Note: the PDK is modified. The flow below ran on ASAP7 with modified .lib files, in which the cells' delays, pin capacitances and power were randomly rescaled. The results are therefore not those of the original ASAP7. The other PDK files (.lef, .gds, wire RC) are unchanged.

$ cat config.mk
export PLATFORM = asap7
export DESIGN_NAME = mux_rr_arbiter_flat
export DESIGN_NICKNAME = d
export VERILOG_FILES = /design/src/rtl/mux_rr_arbiter_if.sv /design/src/rtl/mux_rr_arbiter.sv /design/src/flat_wrapper.sv
export SDC_FILE = /design/constraint.sdc
export NUM_CORES = 1
export LEC_CHECK = 0
export BUFFER_PORTS_ARGS = -buffer_cell BUFx2_ASAP7_75t_R
export CAP_MARGIN = 40
export CORE_MARGIN = 2.5
export CORE_UTILIZATION = 52
export CORNER = TC
export CTS_BUF_LIST = BUFx16f_ASAP7_75t_R
export DETAILED_ROUTE_END_ITERATION = 6
export GPL_TIMING_DRIVEN = 0
export PLACE_DENSITY = 0.79
export SYNTH_ARGS = -nofsm -noshare
export SYNTH_HDL_FRONTEND = slang
export SYNTH_SLANG_ARGS = --single-unit
export TC_NLDM_LIB_FILES = /design/modified/asap7sc7p5t_AO_RVT_TT_nldm_211120.lib /design/modified/asap7sc7p5t_INVBUF_RVT_TT_nldm_220122.lib /design/modified/asap7sc7p5t_OA_RVT_TT_nldm_211120.lib /design/modified/asap7sc7p5t_SIMPLE_RVT_TT_nldm_211120.lib /design/modified/asap7sc7p5t_SEQ_RVT_TT_nldm_220123.lib
$ cat constraint.sdc
# times in ps, capacitances in fF
create_clock -name clk -period 425 [get_ports clk]
set_clock_uncertainty 15 [all_clocks]
set_input_delay 127.5 -clock clk [delete_from_list [all_inputs] [get_ports clk]]
set_output_delay 127.5 -clock clk [all_outputs]
set_load 2 [all_outputs]
$ cat src/rtl/mux_rr_arbiter_if.sv
// Handshake bundle between two requesters, the arbiter and the downstream
// consumer of the shared registered output.
interface mux_rr_arbiter_if #(
  parameter int WIDTH = 4
);
  logic             a_valid;
  logic [WIDTH-1:0] a_data;
  logic             a_ready;
  logic             b_valid;
  logic [WIDTH-1:0] b_data;
  logic             b_ready;
  logic             out_valid;
  logic [WIDTH-1:0] out_data;
  logic             out_ready;
  logic             select;
  logic             busy;

  // Arbiter side: takes requests and downstream ready, drives the rest.
  modport slave (
    input  a_valid, a_data, b_valid, b_data, out_ready,
    output a_ready, b_ready, out_valid, out_data, select, busy
  );

  // Environment side: requesters plus downstream consumer.
  modport master (
    output a_valid, a_data, b_valid, b_data, out_ready,
    input  a_ready, b_ready, out_valid, out_data, select, busy
  );
endinterface

$ cat src/rtl/mux_rr_arbiter.sv
// Round-robin arbiter for two handshaked requesters sharing one registered
// output slot. A burst limit forces a hand-over when the other side waits.
module mux_rr_arbiter #(
  parameter int WIDTH     = 4,
  parameter int MAX_BURST = 4
) (
  input  logic           clk,
  input  logic           rstN,   // active-high despite the name
  mux_rr_arbiter_if.slave bus
);

  typedef enum logic [1:0] {
    IDLE    = 2'd0,
    SERVE_A = 2'd1,
    SERVE_B = 2'd2
  } state_t;

  localparam logic [3:0] BURST_LIMIT = 4'(MAX_BURST);
  localparam logic       GRANT_A     = 1'b0;
  localparam logic       GRANT_B     = 1'b1;

  state_t           state_q, state_d;
  logic             out_valid_q, out_valid_d;
  logic [WIDTH-1:0] out_data_q, out_data_d;
  logic             select_q, select_d;
  logic             last_grant_q, last_grant_d;
  logic [3:0]       burst_cnt_q, burst_cnt_d;

  logic             slot_free;
  logic             a_ready, b_ready;
  logic             a_accept, b_accept, accept;
  logic [3:0]       burst_inc;
  logic             own_valid, other_valid;
  logic             grant_req, grant_to, other_side;

  // The slot can take a word when it is empty or being drained this cycle.
  assign slot_free = !out_valid_q || bus.out_ready;
  assign a_ready   = (state_q == SERVE_A) && slot_free;
  assign b_ready   = (state_q == SERVE_B) && slot_free;
  assign a_accept  = bus.a_valid && a_ready;
  assign b_accept  = bus.b_valid && b_ready;
  assign accept    = a_accept || b_accept;

  // Saturating count of the accept happening this cycle.
  assign burst_inc = (burst_cnt_q >= BURST_LIMIT) ? BURST_LIMIT : burst_cnt_q + 4'd1;

  // Output slot: load on accept, otherwise empty it once consumed.
  always_comb begin
    out_valid_d = out_valid_q;
    out_data_d  = out_data_q;
    if (a_accept) begin
      out_valid_d = 1'b1;
      out_data_d  = bus.a_data;
    end else if (b_accept) begin
      out_valid_d = 1'b1;
      out_data_d  = bus.b_data;
    end else if (out_valid_q && bus.out_ready) begin
      out_valid_d = 1'b0;
    end
  end

  // Grant sequencing: idle arbitration, early yield and burst hand-over.
  always_comb begin
    state_d      = state_q;
    select_d     = select_q;
    last_grant_d = last_grant_q;
    burst_cnt_d  = burst_cnt_q;
    grant_req    = 1'b0;
    grant_to     = GRANT_A;
    own_valid    = (state_q == SERVE_B) ? bus.b_valid : bus.a_valid;
    other_valid  = (state_q == SERVE_B) ? bus.a_valid : bus.b_valid;
    other_side   = (state_q == SERVE_B) ? GRANT_A : GRANT_B;

    case (state_q)
      IDLE: begin
        if (bus.a_valid && bus.b_valid) begin
          grant_req = 1'b1;
          grant_to  = ~last_grant_q;
        end else if (bus.a_valid) begin
          grant_req = 1'b1;
          grant_to  = GRANT_A;
        end else if (bus.b_valid) begin
          grant_req = 1'b1;
          grant_to  = GRANT_B;
        end
      end
      SERVE_A, SERVE_B: begin
        if (!own_valid) begin
          // Owner has nothing: hand over directly, or fall back to idle.
          if (other_valid) begin
            grant_req = 1'b1;
            grant_to  = other_side;
          end else begin
            state_d = IDLE;
          end
        end else if (accept) begin
          if (burst_inc >= BURST_LIMIT) begin
            if (other_valid) begin
              grant_req = 1'b1;
              grant_to  = other_side;
            end else begin
              burst_cnt_d = 4'd0;  // nobody waiting: start a fresh burst
            end
          end else begin
            burst_cnt_d = burst_inc;
          end
        end
        // Stalled cycles leave everything unchanged.
      end
      default: state_d = IDLE;
    endcase

    if (grant_req) begin
      state_d      = (grant_to == GRANT_B) ? SERVE_B : SERVE_A;
      select_d     = grant_to;
      last_grant_d = grant_to;
      burst_cnt_d  = 4'd0;
    end
  end

  // State and output registers; reset wins over any handshake.
  always_ff @(posedge clk) begin
    if (rstN) begin
      state_q      <= IDLE;
      out_valid_q  <= 1'b0;
      out_data_q   <= '0;
      select_q     <= GRANT_A;
      last_grant_q <= GRANT_B;
      burst_cnt_q  <= 4'd0;
    end else begin
      state_q      <= state_d;
      out_valid_q  <= out_valid_d;
      out_data_q   <= out_data_d;
      select_q     <= select_d;
      last_grant_q <= last_grant_d;
      burst_cnt_q  <= burst_cnt_d;
    end
  end

  assign bus.a_ready   = a_ready;
  assign bus.b_ready   = b_ready;
  assign bus.out_valid = out_valid_q;
  assign bus.out_data  = out_data_q;
  assign bus.select    = select_q;
  assign bus.busy      = (state_q != IDLE);

endmodule
$ cat src/flat_wrapper.sv
// flat-port wrapper written by rule: the top's interface ports become plain ports
module mux_rr_arbiter_flat 
#(
  parameter int WIDTH     = 4,
  parameter int MAX_BURST = 4
)
  (clk, rstN, bus_a_valid, bus_a_data, bus_b_valid, bus_b_data, bus_out_ready, bus_a_ready, bus_b_ready, bus_out_valid, bus_out_data, bus_select, bus_busy);
  mux_rr_arbiter_if #(.WIDTH(WIDTH)) bus_i ();
  input  logic clk;
  input  logic rstN;
  input wire logic [$bits(bus_i.a_valid)-1:0] bus_a_valid;
  input wire logic [$bits(bus_i.a_data)-1:0] bus_a_data;
  input wire logic [$bits(bus_i.b_valid)-1:0] bus_b_valid;
  input wire logic [$bits(bus_i.b_data)-1:0] bus_b_data;
  input wire logic [$bits(bus_i.out_ready)-1:0] bus_out_ready;
  output wire logic [$bits(bus_i.a_ready)-1:0] bus_a_ready;
  output wire logic [$bits(bus_i.b_ready)-1:0] bus_b_ready;
  output wire logic [$bits(bus_i.out_valid)-1:0] bus_out_valid;
  output wire logic [$bits(bus_i.out_data)-1:0] bus_out_data;
  output wire logic [$bits(bus_i.select)-1:0] bus_select;
  output wire logic [$bits(bus_i.busy)-1:0] bus_busy;
  assign bus_i.a_valid = bus_a_valid;
  assign bus_i.a_data = bus_a_data;
  assign bus_i.b_valid = bus_b_valid;
  assign bus_i.b_data = bus_b_data;
  assign bus_i.out_ready = bus_out_ready;
  assign bus_a_ready = bus_i.a_ready;
  assign bus_b_ready = bus_i.b_ready;
  assign bus_out_valid = bus_i.out_valid;
  assign bus_out_data = bus_i.out_data;
  assign bus_select = bus_i.select;
  assign bus_busy = bus_i.busy;
  mux_rr_arbiter #(.WIDTH(WIDTH), .MAX_BURST(MAX_BURST)) u_core (.clk(clk), .rstN(rstN), .bus(bus_i));
endmodule
$ cat asap7_excerpts/config.mk
# Some lines of asap7/config.mk
# The design's config.mk overrides what is set with ?=.
export DONT_USE_CELLS          = *x1p*_ASAP7* *xp*_ASAP7*
export DONT_USE_CELLS          += SDF* ICG*
export IO_PLACER_H             ?= M4
export IO_PLACER_V             ?= M5
export PLACE_DENSITY ?= 0.60
export MIN_ROUTING_LAYER       ?= M2
export MIN_CLK_ROUTING_LAYER   ?= M4
export MAX_ROUTING_LAYER       ?= M7
$ cat asap7_excerpts/tech.lef
# Some lines of asap7/lef/asap7_tech_1x_201209.lef
LAYER M1
  TYPE ROUTING ;
  DIRECTION VERTICAL ;
  PITCH 0.036 ;
  WIDTH 0.018 ;
END M1
LAYER M2
  TYPE ROUTING ;
  DIRECTION HORIZONTAL ;
  WIDTH 0.018 ;
  PITCH 0.045 0.036 ;
END M2
LAYER M3
  TYPE ROUTING ;
  DIRECTION VERTICAL ;
  PITCH 0.036 ;
  WIDTH 0.018 ;
END M3
LAYER M4
  TYPE ROUTING ;
  DIRECTION HORIZONTAL ;
  PITCH 0.048 ;
  WIDTH 0.024 ;
END M4
LAYER M5
  TYPE ROUTING ;
  DIRECTION VERTICAL ;
  PITCH 0.048 ;
  WIDTH 0.024 ;
END M5
LAYER M6
  TYPE ROUTING ;
  DIRECTION HORIZONTAL ;
  PITCH 0.064 ;
  WIDTH 0.032 ;
END M6
LAYER M7
  TYPE ROUTING ;
  DIRECTION VERTICAL ;
  PITCH 0.064 ;
  WIDTH 0.032 ;
  TYPE ROUTING ;
  DIRECTION VERTICAL ;
END M7
# Some lines of asap7/lef/asap7sc7p5t_28_R_1x_220121a.lef
SITE asap7sc7p5t
  CLASS CORE ;
  SIZE 0.054 BY 0.270 ;
END asap7sc7p5t
$ cat asap7_excerpts/setRC.tcl
# Some lines of asap7/setRC.tcl
# Resistance in kohm and capacitance in fF, per um of wire. Final timing uses extracted values instead.
set_layer_rc -layer M2 -resistance 4.62311E-02 -capacitance 1.84542E-01
set_layer_rc -layer M3 -resistance 3.63251E-02 -capacitance 1.53955E-01
set_layer_rc -layer M4 -resistance 2.03083E-02 -capacitance 1.89434E-01
set_layer_rc -layer M5 -resistance 1.93005E-02 -capacitance 1.71593E-01
set_layer_rc -layer M6 -resistance 1.18619E-02 -capacitance 1.76146E-01
set_layer_rc -layer M7 -resistance 1.25311E-02 -capacitance 1.47030E-01
set_wire_rc -signal -resistance 3.23151E-02 -capacitance 1.73323E-01
set_wire_rc -clock -resistance 5.13971E-02 -capacitance 1.44549E-01
$ cat asap7_excerpts/modified/cells.lib
/* Modified .lib (not the original ASAP7 values) */
/* An excerpt, not the whole library; the values are the modified ones that the flow read. It holds,
   for a selection of cell families, the type with the most instances after synthesis (run 1). It
   also covers part of the worst setup path after layout (run 1). Some of that path's arcs have
   their delay table, with only the index points near the path's slews and loads. Where several
   tables fit an arc's edges, the slowest sets its delay; tables that set no delay on this path are
   left out. The other tables are samples, cut to their first index points. All files have the units
   and conditions of the first. Everything else is left out. */
/* /design/modified/asap7sc7p5t_AO_RVT_TT_nldm_211120.lib (modified) */
library (asap7sc7p5t_AO_RVT_TT_nldm_211120) {
  delay_model : table_lookup;
  capacitive_load_unit (1,ff);
  leakage_power_unit : "1pW";
  time_unit : "1ps";
  voltage_unit : "1V";
  nom_voltage : 0.7;
  lu_table_template (delay_template_7x7_x1) {
    variable_1 : input_net_transition;
    variable_2 : total_output_net_capacitance;
  }
  power_lut_template (power_template_7x7_x1) {
    variable_1 : input_transition_time;
    variable_2 : total_output_net_capacitance;
  }
  cell (AO21x1_ASAP7_75t_R) {
    area : 0.08748;
    leakage_power () {
      value : 128.613;
    }
    pin (Y) {
      direction : output;
      function : "(A1 * A2) + (B)";
      max_capacitance : 46.08;
      timing () {
        related_pin : "A1";
        timing_sense : positive_unate;
        timing_type : combinational;
        cell_rise (delay_template_7x7_x1) {
          index_1 ("5, 10");
          index_2 ("0.72, 1.44, 2.88");
          values ( \
            "23.3916, 27.9828, 36.3254", \
            "24.9459, 29.5349, 37.8699" \
          );
        }
      }
      internal_power () {
        related_pin : "B";
        when : "(!A1 * !A2)";
        rise_power (power_template_7x7_x1) {
          index_1 ("5, 10, 20");
          index_2 ("0.72, 1.44");
          values ( \
            "0.135436, 0.140869", \
            "0.129862, 0.134988", \
            "0.1244, 0.12872" \
          );
        }
      }
    }
    pin (A1) {
      direction : input;
      capacitance : 0.43926;
    }
    pin (A2) {
      direction : input;
      capacitance : 0.450316;
    }
    pin (B) {
      direction : input;
      capacitance : 0.450882;
    }
  }
}
/* /design/modified/asap7sc7p5t_INVBUF_RVT_TT_nldm_220122.lib (modified) */
library (asap7sc7p5t_INVBUF_RVT_TT_nldm_211120) {
  lu_table_template (delay_template_7x7_x1) {
    variable_1 : input_net_transition;
    variable_2 : total_output_net_capacitance;
  }
  cell (BUFx2_ASAP7_75t_R) {
    area : 0.0729;
    pin (Y) {
      direction : output;
      function : "A";
      max_capacitance : 92.16;
      timing () {
        related_pin : "A";
        timing_sense : positive_unate;
        timing_type : combinational;
        cell_fall (delay_template_7x7_x1) {
          index_1 ("5, 10, 20");
          index_2 ("1.44, 2.88");
          values ( \
            "16.2527, 18.9356", \
            "17.7358, 20.4377", \
            "20.9742, 23.6008" \
          );
        }
      }
    }
    pin (A) {
      direction : input;
      capacitance : 0.609078;
    }
  }
  cell (BUFx3_ASAP7_75t_R) {
    area : 0.08748;
    leakage_power () {
      value : 294.676;
    }
    pin (Y) {
      direction : output;
      function : "A";
      max_capacitance : 92.16;
    }
    pin (A) {
      direction : input;
      capacitance : 0.717733;
    }
  }
  cell (INVx1_ASAP7_75t_R) {
    area : 0.04374;
    leakage_power () {
      value : 39.9039;
    }
    pin (Y) {
      direction : output;
      function : "!A";
      max_capacitance : 46.08;
    }
    pin (A) {
      direction : input;
      capacitance : 0.539337;
    }
  }
  cell (INVx2_ASAP7_75t_R) {
    area : 0.05832;
    pin (Y) {
      direction : output;
      function : "!A";
      max_capacitance : 92.16;
      timing () {
        related_pin : "A";
        timing_sense : negative_unate;
        timing_type : combinational;
        cell_fall (delay_template_7x7_x1) {
          index_1 ("80, 160");
          index_2 ("1.44, 2.88, 5.76");
          values ( \
            "19.7273, 27.4873, 39.1686", \
            "25.4315, 36.1648, 52.0897" \
          );
        }
      }
    }
    pin (A) {
      direction : input;
      capacitance : 1.03774;
    }
  }
}
/* /design/modified/asap7sc7p5t_OA_RVT_TT_nldm_211120.lib (modified) */
library (asap7sc7p5t_OA_RVT_TT_nldm_211120) {
  lu_table_template (delay_template_7x7_x1) {
    variable_1 : input_net_transition;
    variable_2 : total_output_net_capacitance;
  }
  power_lut_template (power_template_7x7_x1) {
    variable_1 : input_transition_time;
    variable_2 : total_output_net_capacitance;
  }
  cell (OA211x2_ASAP7_75t_R) {
    area : 0.11664;
    leakage_power () {
      value : 152.108;
    }
    pin (Y) {
      direction : output;
      function : "(A1 * B * C) + (A2 * B * C)";
      max_capacitance : 92.16;
      timing () {
        related_pin : "C";
        timing_sense : positive_unate;
        timing_type : combinational;
        when : "(A1 * A2 * B)";
        cell_fall (delay_template_7x7_x1) {
          index_1 ("20, 40");
          index_2 ("1.44, 2.88");
          values ( \
            "45.0513, 49.4106", \
            "53.2582, 57.611" \
          );
        }
      }
      internal_power () {
        related_pin : "C";
        when : "(!A1 * A2 * B)";
        rise_power (power_template_7x7_x1) {
          index_1 ("5, 10");
          index_2 ("1.44, 2.88");
          values ( \
            "0.202521, 0.209173", \
            "0.200399, 0.207201" \
          );
        }
      }
    }
    pin (A1) {
      direction : input;
      capacitance : 0.385593;
    }
    pin (A2) {
      direction : input;
      capacitance : 0.408357;
    }
    pin (B) {
      direction : input;
      capacitance : 0.311111;
    }
    pin (C) {
      direction : input;
      capacitance : 0.319519;
    }
  }
}
/* /design/modified/asap7sc7p5t_SIMPLE_RVT_TT_nldm_211120.lib (modified) */
library (asap7sc7p5t_SIMPLE_RVT_TT_nldm_211120) {
  lu_table_template (delay_template_7x7_x1) {
    variable_1 : input_net_transition;
    variable_2 : total_output_net_capacitance;
  }
  cell (AND2x2_ASAP7_75t_R) {
    area : 0.08748;
    leakage_power () {
      value : 184.237;
    }
    pin (Y) {
      direction : output;
      function : "(A * B)";
      max_capacitance : 92.16;
      timing () {
        related_pin : "A";
        timing_sense : positive_unate;
        timing_type : combinational;
        cell_rise (delay_template_7x7_x1) {
          index_1 ("5, 10, 20");
          index_2 ("1.44, 2.88");
          values ( \
            "22.3686, 26.4934", \
            "23.763, 27.8753", \
            "26.4204, 30.5257" \
          );
        }
      }
    }
    pin (A) {
      direction : input;
      capacitance : 0.362494;
    }
    pin (B) {
      direction : input;
      capacitance : 0.394741;
    }
  }
  cell (NAND2x1_ASAP7_75t_R) {
    area : 0.08748;
    leakage_power () {
      value : 81.1996;
    }
    pin (Y) {
      direction : output;
      function : "(!A) + (!B)";
      max_capacitance : 46.08;
      timing () {
        related_pin : "A";
        timing_sense : negative_unate;
        timing_type : combinational;
        cell_rise (delay_template_7x7_x1) {
          index_1 ("5, 10, 20");
          index_2 ("0.72, 1.44, 2.88");
          values ( \
            "11.2073, 14.4086, 20.6526", \
            "13.0599, 16.3663, 22.5895", \
            "17.0108, 20.2549, 26.5551" \
          );
        }
      }
    }
    pin (A) {
      direction : input;
      capacitance : 1.12881;
    }
    pin (B) {
      direction : input;
      capacitance : 1.12898;
    }
  }
  cell (NOR3x1_ASAP7_75t_R) {
    area : 0.16038;
    leakage_power () {
      value : 109.613;
    }
    pin (Y) {
      direction : output;
      function : "(!A * !B * !C)";
      max_capacitance : 46.08;
      timing () {
        related_pin : "A";
        timing_sense : negative_unate;
        timing_type : combinational;
        cell_rise (delay_template_7x7_x1) {
          index_1 ("5, 10");
          index_2 ("0.72, 1.44, 2.88");
          values ( \
            "8.98008, 11.9081, 17.5956", \
            "10.2999, 13.3091, 18.9544" \
          );
        }
      }
    }
    pin (A) {
      direction : input;
      capacitance : 1.14478;
    }
    pin (B) {
      direction : input;
      capacitance : 1.11204;
    }
    pin (C) {
      direction : input;
      capacitance : 1.07462;
    }
  }
  cell (OR3x1_ASAP7_75t_R) {
    area : 0.08748;
    leakage_power () {
      value : 83.9685;
    }
    pin (Y) {
      direction : output;
      function : "(A) + (B) + (C)";
      max_capacitance : 46.08;
      timing () {
        related_pin : "A";
        timing_sense : positive_unate;
        timing_type : combinational;
        cell_rise (delay_template_7x7_x1) {
          index_1 ("5, 10");
          index_2 ("0.72, 1.44");
          values ( \
            "17.03, 20.9472", \
            "19.1749, 23.0847" \
          );
        }
      }
    }
    pin (A) {
      direction : input;
      capacitance : 0.550103;
    }
    pin (B) {
      direction : input;
      capacitance : 0.514348;
    }
    pin (C) {
      direction : input;
      capacitance : 0.514614;
    }
  }
}
/* /design/modified/asap7sc7p5t_SEQ_RVT_TT_nldm_220123.lib (modified) */
library (asap7sc7p5t_SEQ_RVT_TT_nldm_220123) {
  lu_table_template (delay_template_7x7) {
    variable_1 : input_net_transition;
    variable_2 : total_output_net_capacitance;
  }
  power_lut_template (passive_power_template_7x1) {
    variable_1 : input_transition_time;
  }
  cell (DFFHQNx1_ASAP7_75t_R) {
    area : 0.2916;
    leakage_power () {
      value : 326.227;
    }
    pin (QN) {
      direction : output;
      function : "IQN";
      max_capacitance : 46.08;
      timing () {
        related_pin : "CLK";
        timing_sense : non_unate;
        timing_type : rising_edge;
        cell_rise (delay_template_7x7) {
          index_1 ("5, 10");
          index_2 ("2.88, 5.76");
          values ( \
            "84.1698, 102.934", \
            "86.6132, 105.374" \
          );
        }
      }
    }
    pin (CLK) {
      direction : input;
      capacitance : 0.403526;
      internal_power () {
        when : "(!D * !QN)";
        fall_power (passive_power_template_7x1) {
          index_1 ("5, 10");
          values ( \
            "0.591052, 0.587517" \
          );
        }
      }
    }
    pin (D) {
      direction : input;
      capacitance : 0.474999;
    }
    ff (IQN,IQNN) {
      clocked_on : "CLK";
      next_state : "!D";
    }
  }
}
The following results are with the modified .lib, not the original.
Word-level counts from Yosys, hierarchy flattened
Cells that the tools add are included.

storage, ports and cells
  bits in registers = 13
  bits of input ports = 13
  output and inout port bits = 9
  logic and storage cells = 64

cells by class
  $add $sub $neg = 1
  $lt $le $gt $ge = 2
  equality and inequality tests = 6
  mux-type cells = 31
  bitwise operators = 1
  reductions and logical operators = 17

operators by type and width
  cell                 number
  $mux 4               5
  $mux 1               19
  $ge 4x3->1 const B   2
  $mux 2               4
  $logic_and 1x1->1    6
  $ne 3x3->1 const B   2
  $add 4x1->4 const B  1
  $pmux 1 s2           2
  $pmux 2 s2           1
  $reduce_and 4->1     1
  $reduce_bool 2->1    2
  $reduce_or 2->1      2
  $reduce_and 3->1     1
  $reduce_bool 3->1    1
  $eq 2x1->1 const B   1
  $eq 2x2->1 const B   1
  $logic_not 2->1      1
  $logic_or 1x1->1     2
  $ne 2x1->1 const B   1
  $ne 2x2->1 const B   1
  $logic_not 1->1      1
  $not 1->1            1

Logic depth before layout (Yosys ltp)
Gate-level depths: netlist (run 1).

  word-level depth = 10
  mapped depth = 7

Worst setup path after synthesis (run 1)
Ideal clock, no wire load.

  path type = input -> register
  start point = in bus_out_ready
  end point = reg u_core.select_q (netlist: u_core.bus.select)
  setup time = 6.9 ps
  arrival = 335.5 ps
  data required time = 403.1 ps
  path slack = 67.6 ps
  stages = 7
  buffers on the path = 2
  cell sequence = NOR2x2 -> OR3x1 -> OA211x2 -> BUFx3 -> OR3x1 -> AO22x1 -> BUFx3

on the way
  word-level cells in the longest chain between the ends = 7
  elaborated cells between the ends (all ways) = 12
  those cells by class = mux: 6; reduce/logical: 6

RTL lines
  item                                         line                                        text
  from (decl)                                  flat_wrapper.sv:15                          input wire logic [$bits(bus_i.out_ready)-1:0] bus_out_ready;
  $logic_or 1x1->1 *                           mux_rr_arbiter.sv:37                        assign slot_free = !out_valid_q || bus.out_ready;
  $logic_and 1x1->1, on equally long branches  mux_rr_arbiter.sv:38, mux_rr_arbiter.sv:39
  $logic_and 1x1->1, on equally long branches  mux_rr_arbiter.sv:40, mux_rr_arbiter.sv:41
  $logic_or 1x1->1 *                           mux_rr_arbiter.sv:42                        assign accept = a_accept || b_accept;
  $mux 1                                       mux_rr_arbiter.sv:96                        end else if (accept) begin
  $mux 1                                       mux_rr_arbiter.sv:88                        if (!own_valid) begin
  $pmux 1 s2                                   mux_rr_arbiter.sv:74                        case (state_q)
  to (signal assigned)                         mux_rr_arbiter.sv:134                       select_q <= select_d;
  to (decl)                                    mux_rr_arbiter.sv:25                        logic select_q, select_d;

Mark *: on every way between the ends. The rest lies on a longest branch, timed or not.
A chain may end at the register's enable or synchronous reset.

Final worst setup path (run 1)
  start point = reg u_core.state_q[1]
  end point = out bus_b_ready

on the way
  word-level cells in the longest chain between the ends = 2

RTL lines
  item                    line                   text
  from (decl)             mux_rr_arbiter.sv:22   state_t state_q, state_d;
  from (signal assigned)  mux_rr_arbiter.sv:131  state_q <= state_d;
  $eq 2x2->1              mux_rr_arbiter.sv:39   assign b_ready = (state_q == SERVE_B) && slot_free;
  $logic_and 1x1->1       mux_rr_arbiter.sv:39
  to (decl)               flat_wrapper.sv:17     output wire logic [$bits(bus_i.b_ready)-1:0] bus_b_ready;

Every way passes these cells.

Use of the excerpt's cells after synthesis (run 1)
cells by type
  library cell      number  area (um^2)
  INVx1             12      0.525
  DFFHQNx1          11      3.208
  OA211x2           9       1.050
  AO21x1            9       0.787
  NAND2x1           9       0.787
  AND2x2            6       0.525
  OR3x1             6       0.525
  BUFx3             5       0.437
  BUFx2             5       0.364
  INVx2             2       0.117
  NOR3x1            1       0.160
  other types (15)  19      2.726
  total             94      11.212

Cell delays on the worst setup path of the routed design (run 1)
Loads are pin plus wire capacitance. Wire resistance can move a delay away from a plain table lookup.

start of the path
  path type = register -> output
  launch clock arrival = 30.8 ps

arc by arc
  library cell  arc      transitions  wire delay to the input (ps)  slew at the input (ps)  load (fF)  cell delay (ps)
  DFFHQNx1      CLK->QN  rise->rise   0.0                           7.0                     5.62       102.8
  INVx2         A->Y     rise->fall   0.2                           86.1                    3.77       31.6
  OA211x2       C->Y     fall->fall   0.4                           38.5                    0.70       50.4
  BUFx2         A->Y     fall->fall   0.0                           15.7                    0.65       18.1
  BUFx2         A->Y     fall->fall   0.0                           6.2                     2.42       18.3

at the end point
  arrival = 253.0 ps
  data required time = 282.5 ps
  path slack = 29.5 ps

The following results are with the modified .lib, not the original.
==> qor.csv, run 1 <==
metric;value;unit
remaining global-route overflow;0;
Rel. slew slack;68.0;%
period utilization;93.1;%
Final #Nets;133;
Hold Crit Class;input pin to flop;
CTS-repair resized insts;0;
Slowest-stage cell, CP;DFFHQNx1;
Crit path max-delay family;flip-flops;
cell area after layout;14.7;µm²
RSZ-0062 raised after global routing;no;
Max-Cap Viols;0;
Net Sw Frac;18.3;%
Die X;9.64;µm
Slowest Stage Delay on Critical Path;103;ps
Primary FF master, synth;DFFHQNx1;
Initial Utilization;56.5;%
VDD IR-drop max;9.65;mV
pin count of the biggest net entering global routing;11;
DR vias;879;
Final TNS setup;0;ps
detailed router's first-iteration violation count;40;
CTS tree;done;
hpwl dp;194;µm
vias per cell;5.82;
clock network fraction of total power;54.3;%
clock insertion delay at the later pin of the skew report;31;ps
Area Growth Syn to Fin;31.1;%
Critical Path RT;283;ps
status;complete, no violations;
XOR/XNOR Fraction of Synth Area;0;%
GRT M4 Usage;2.51;%
TritonCTS buffer count;3;
gpl congestion;0.480;
Core Region;19.8;µm²
NetSw;0.0000359;W
number of global-route vias before repair;832;
Antenna diodes;0;
CTS Hold Bufs;0;
CP bufs+invs;3;
Unique masters post-synth;26;
Syn Area/Cell;0.119;µm²
IO Port Bufs;21;
area fraction in and, or, nand and nor cells after synthesis;23.9;%
sequential cell area fraction in the yosys report;28.6;%
f_max;2.53;GHz
crit-path most repeated cell;BUFx2;
critical path type;flop to output port;
Syn. warnings;1;
cell area after synthesis;11.2;µm²
top cell type's share of synthesized area;28.6;%
GR peak layer;M2;
M3 usage;5.24;%
Cells after Synth;94;
fraction of layout cells with a size suffix above 1;52.9;%
M2 usage;6.56;%
internal power;0.000161;W
maximum clock path buffer count;2;
Post-route DRC;0;
post-layout util;74.1;%
CTS root buf;BUFx16f;
io pins;22;
top cells by area, synth;DFFHQNx1 29%, OA211x2 9.4%, AO21x1 7.0%;
clock slew at reported path FFs;7;ps
non-filler cells, final;151;
Die Ht;9.64;µm
Routed WL;237;µm
Worst Max-Slew Pin Slew;103;ps
CTS Sinks;11;
Post-synth ARST share;0;%
fin crit period;396;ps
Seq cells post-synth;11;
gr usage total;3.36;%
CP Capture Type;output port;
post-route ant nets;0;
Rows;16;
PD cells;13400;nW/µm²
Synth Net Count;107;
largest area contributor in the netlist;DFFHQNx1;
dpl cells;147;
combinational group share of total power;23.9;%
Lkg Pwr;16.2;nW
Die ar.;93.0;µm²
H-tree depth;1;
total iterations of the first detailed-routing run;2;
fin. max-slew vios;0;
Final Hold Vio Count;0;
CP max FO;7;
first-pass GRT wire length;388;µm
main combinational cell family by area after synthesis;compound AO/OA/AOI/OAI gates;
worst-path cell chain;INVx2, OA211x2, BUFx2, BUFx2;
register share of total power;21.7;%
placed inst area;13.7;µm²
area share of fa/ha/maj cells after synthesis;0;%
Finish-stage setup viols;0;
DR WL/cell;1.57;µm
post-CTS setup buffer count;0;
compound-gate portion of the synthesized area;34.6;%
crit path launch type;flop;
data arrival time of the worst path;253;ps
-- cells by family (layout without fill, tap and decap cells) --
logic type	Yosys count	count (layout)
AO/OA/AOI/OAI	31	31
buffers and inverters	24	49
flip-flops	11	11
AND/OR/NAND/NOR	28	28
-- power groups by stage --
| stage | registers (W) | clock network (W) | logic, W |
|---|---|---|---|
| floorplan | 0.0000427 | 0 | 0.0000345 |
| global placement | 0.0000432 | 0 | 0.0000469 |
| detailed placement | 0.0000432 | 0 | 0.0000473 |
| CTS | 0.0000428 | 0.000107 | 0.0000476 |
| global route | 0.0000431 | 0.000108 | 0.0000494 |
| finish | 0.0000427 | 0.000107 | 0.0000471 |
-- routing by layer --
layer	wire (µm)	part of all wire [%]
M2	88	37
M3	95	40
M4	26	11
M5	27	11
M6	0	0
M7	0	0
-- layout make-up --
type / count / area, µm²
Clock buffer: 3 / 0.962
Buffer: 10 / 0.802
Multi-Input combinational cell: 59 / 6.56
Clock inverter: 1 / 0.0583
Inverter: 14 / 0.642
Sequential cell: 11 / 3.21
Fill cell: 103 / 5.13
Timing Repair Buffer: 21 / 1.53
Tap cell: 32 / 0.933
-- stage by stage --
stage	total power, W	hold WS [ps]	setup WS, ps
6_report	0.000197	94.6	29.5
5_1_grt	0.000201	94.7	19.9
4_1_cts	0.000197	94.3	29.2
3_5_place_dp	0.0000904	94.5	31.3
3_3_place_gp	0.0000900	93.0	32.5
2_1_floorplan	0.0000772	90.3	67.6
-- synthesized netlist by cell type, types with 2 or more instances --
cell type / instances
AND2x2: 6
AND4x2: 2
AO21x1: 9
BUFx2: 5
BUFx3: 5
DFFHQNx1: 11
INVx1: 12
INVx2: 2
NAND2x1: 9
OA211x2: 9
OA21x2: 3
OA31x2: 2
OR3x1: 6
-- registers in the layout, indices dropped and copies added (netlist names) --
register / cells
u_core.bus.out_data: 4
u_core.burst_cnt_q: 2
u_core.state_q: 2
u_core.bus.out_valid: 1
u_core.bus.select: 1
u_core.last_grant_q: 1
-- worst reg2reg max path, stage by stage (launching register included) --
cell and delay [ps]:
DFFHQNx1 110, INVx2 34, OR3x1 57, AO21x1 48, BUFx3 30, NAND2x1 14
AND4x2 43, BUFx3 16
-- final timing paths --
kind / from / endpoint / slack [ps] / cells after the start
setup / recovery: u_core.state_q[1]$_SDFFE_PP0P_ / bus_b_ready / 29 / 4
hold / removal: rstN / u_core.state_q[1]$_SDFFE_PP0P_ / 95 / 2
setup reg to reg: u_core.state_q[0]$_SDFFE_PP0P_ / u_core.burst_cnt_q[0]$_SDFFE_PP0P_ / 42 / 7
hold reg to reg: u_core.bus.select$_SDFFE_PP0P_ / u_core.bus.select$_SDFFE_PP0P_ / 96 / 3
-- placed cells by master, fill, tap and decap left out --
cell	Yosys	routed
DFFHQNx1	11	11
BUFx16f	0	3
OAI21x1	1	1
NAND2x1	9	9
OR4x2	1	1
AO22x1	1	1
OA21x2	3	3
INVx2	2	3
AO31x2	1	1
INVx1	12	12
BUFx3	5	5
AO32x1	1	1
AO21x1	9	9
OA31x2	2	2
BUFx2	5	26
AND4x2	2	2
AOI221x1	1	1
OR4x1	1	1
AND2x2	6	6
NOR2x2	1	1
OR3x1	6	6
AOI21x1	1	1
AO211x2	1	1
OA211x2	9	9
AO221x1	1	1
NOR2x1	1	1
NOR3x1	1	1
Note: power is estimated with default switching activity, not from simulation.
==> inputs of run 2 (changes only) <==
--- a/config.mk
+++ b/config.mk
@@ -14,6 +14,7 @@
 export DETAILED_ROUTE_END_ITERATION = 6
 export GPL_TIMING_DRIVEN = 0
 export PLACE_DENSITY = 0.79
+export REMOVE_ABC_BUFFERS = 1
 export SYNTH_ARGS = -nofsm -noshare
 export SYNTH_HDL_FRONTEND = slang
 export SYNTH_SLANG_ARGS = --single-unit
The following results are with the modified .lib, not the original.
==> qor.csv, run 2 (same netlist as run 1, synthesis figures left out) <==
metric;value;unit;change
status;complete, no violations;;
clock network fraction of total power;55.9;%;+1.6 points
period utilization;93.9;%;+0.85 points
IO Port Bufs;21;;unchanged
Area Growth Syn to Fin;23.9;%;
Critical Path RT;283;ps;about the same
hold slack;81.1;ps;-13.5 ps
Final Hold Vio Count;0;;unchanged
CTS root buf;BUFx16f;;
total iterations of the first detailed-routing run;3;;+1
Hold Path Depth;2;;unchanged
Hold Crit Class;flop to flop;;
Rows;16;;unchanged
CTS Sinks;11;;unchanged
first-pass GRT wire length;380;µm;-2.1%
Core Region;19.8;µm²;unchanged
fin. max-slew vios;0;;unchanged
Fillers;119;;+16%
gpl congestion;0.475;;-1.1%
VDD IR-drop max;8.25;mV;-15%
post-route ant nets;0;;unchanged
area of the multi-input gates;6.58;µm²;+0.22%
io pins;22;;unchanged
Die ar.;93.0;µm²;unchanged
Max-Cap Viols;0;;unchanged
PD cells;13700;nW/µm²;+2.3%
number of flip-flops in the largest register;4;;unchanged
DR WL/cell;1.67;µm;+6.2%
worst setup margin;25.9;ps;-3.62 ps
detailed router's first-iteration violation count;45;;+13%
crit path launch type;flop;;
CTS tree;done;;
RSZ-0062 raised after global routing;no;;
f_max;2.51;GHz;-0.91%
CTS Hold Bufs;0;;unchanged
vias per cell;6.37;;+9.4%
Worst Max-Slew Pin Slew;109;ps;+6.19 ps
Net Sw Frac;18.3;%;+0.049 points
Finish-stage setup viols;0;;unchanged
Die Ht;9.64;µm;unchanged
fin crit period;399;ps;+3.62 ps
Antenna diodes;0;;unchanged
register share of total power;22.5;%;+0.8 points
clock slew at reported path FFs;7;ps;about the same
TritonCTS buffer count;3;;unchanged
hpwl dp;185;µm;-5.0%
CP max FO;9;;+2
placed inst area;12.9;µm²;-5.9%
Placement Setup Slack;-21.1;ps;-52.4 ps
register area;3.21;µm²;unchanged
Lkg Pwr;14.2;nW;-12%
fraction of layout cells with a size suffix above 1;48.6;%;-4.3 points
CP Capture Type;output port;;
Routed WL;235;µm;-0.84%
clock insertion delay at the later pin of the skew report;31;ps;about the same
NetSw;0.0000349;W;-3.0%
DR vias;898;;+2.2%
Initial Utilization;56.5;%;unchanged
maximum clock path buffer count;2;;unchanged
cell area after layout;13.9;µm²;-5.5%
internal power;0.000155;W;-3.4%
worst-case reg-to-reg path depth;5;;-2
post-layout util;70.1;%;-4.0 points
critical path type;flop to output port;;
Post-route DRC;0;;unchanged
commonest non-fill, non-tap cell in the layout;BUFx2;;
combinational group share of total power;21.6;%;-2.3 points
Final #Nets;123;;-7.5%
Die X;9.64;µm;unchanged
number of global-route vias before repair;806;;-3.1%
remaining global-route overflow;0;;unchanged
most frequent cells in the layout;21 x BUFx2, 13 x INVx1, 11 x DFFHQNx1;;
Final TNS setup;0;ps;unchanged
H-tree depth;1;;unchanged
gr usage total;3.27;%;-0.092 points
pin count of the biggest net entering global routing;13;;+2
Rel. slew slack;66.0;%;-1.9 points
data arrival time of the worst path;257;ps;+4 ps
==> run 2: cell count changes in the layout (fill, tap and decap cells not counted) <==
cell,previous run,this run
AO21x1,9,8
AO21x2,0,1
BUFx2,26,21
BUFx3,5,0
INVx1,12,13
INVx2,3,2
==> run 2: layout make-up <==
| class | count | share of cell area (%) |
|---|---|---|
| sequential | 11 | 23.1 |
| inverter | 14 | 4.62 |
| timing repair buffer | 21 | 11.0 |
| clock buffer | 3 | 6.93 |
| clock inverter | 1 | 0.315 |
| tap | 32 | 6.72 |
| multi-input combinational | 59 | 47.3 |
==> run 2: power groups by stage <==
stage	logic (W)	clock network [W]	registers, W
after floorplan	0.0000286	0	0.0000427
after global placement	0.0000409	0	0.0000432
after detailed placement	0.0000412	0	0.0000432
after CTS	0.0000413	0.000107	0.0000428
after global routing	0.0000431	0.000108	0.0000431
final	0.0000411	0.000106	0.0000428
==> run 2: stage by stage <==
step | instances | power, W
floorplan | 84 | 0.0000713
global placement | 137 | 0.0000841
global route | 141 | 0.000195
finish | 141 | 0.000190
CTS | 141 | 0.000191
detailed placement | 137 | 0.0000844
==> run 2: what timing repair did <==
| action | CTS | global route |
|---|---|---|
| resized for setup | 0 | 1 |
| endpoints found under the hold margin | 0 | 0 |
| setup buffers | 0 | 0 |
| endpoints found under the setup margin | 0 | 1 |
==> run 2: path summary, 6_finish.rpt <==
path,from,end,slack [ps]
worst max-delay path,u_core.state_q[0]$_SDFFE_PP0P_,bus_a_ready,26
worst min-delay path,u_core.bus.select$_SDFFE_PP0P_,u_core.bus.select$_SDFFE_PP0P_,81
worst max register to register,u_core.state_q[0]$_SDFFE_PP0P_,u_core.burst_cnt_q[0]$_SDFFE_PP0P_,37
worst min register to register,u_core.bus.select$_SDFFE_PP0P_,u_core.bus.select$_SDFFE_PP0P_,81
==> run 2: critical path, cell delays in order, from the launching register on <==
cell and delay, ps:
DFFHQNx1 112, INVx2 34, AND2x2 38, OA21x2 20, BUFx2 20
==> run 2: metal layers <==
layer	wire length [µm]	vias to the layer above	GRT usage, %
M4	31	17	2.64
M7	0	-	0
M5	23	0	1.90
M1	-	353	-
M6	0	0	0
M3	105	69	5.75
M2	75	459	5.95
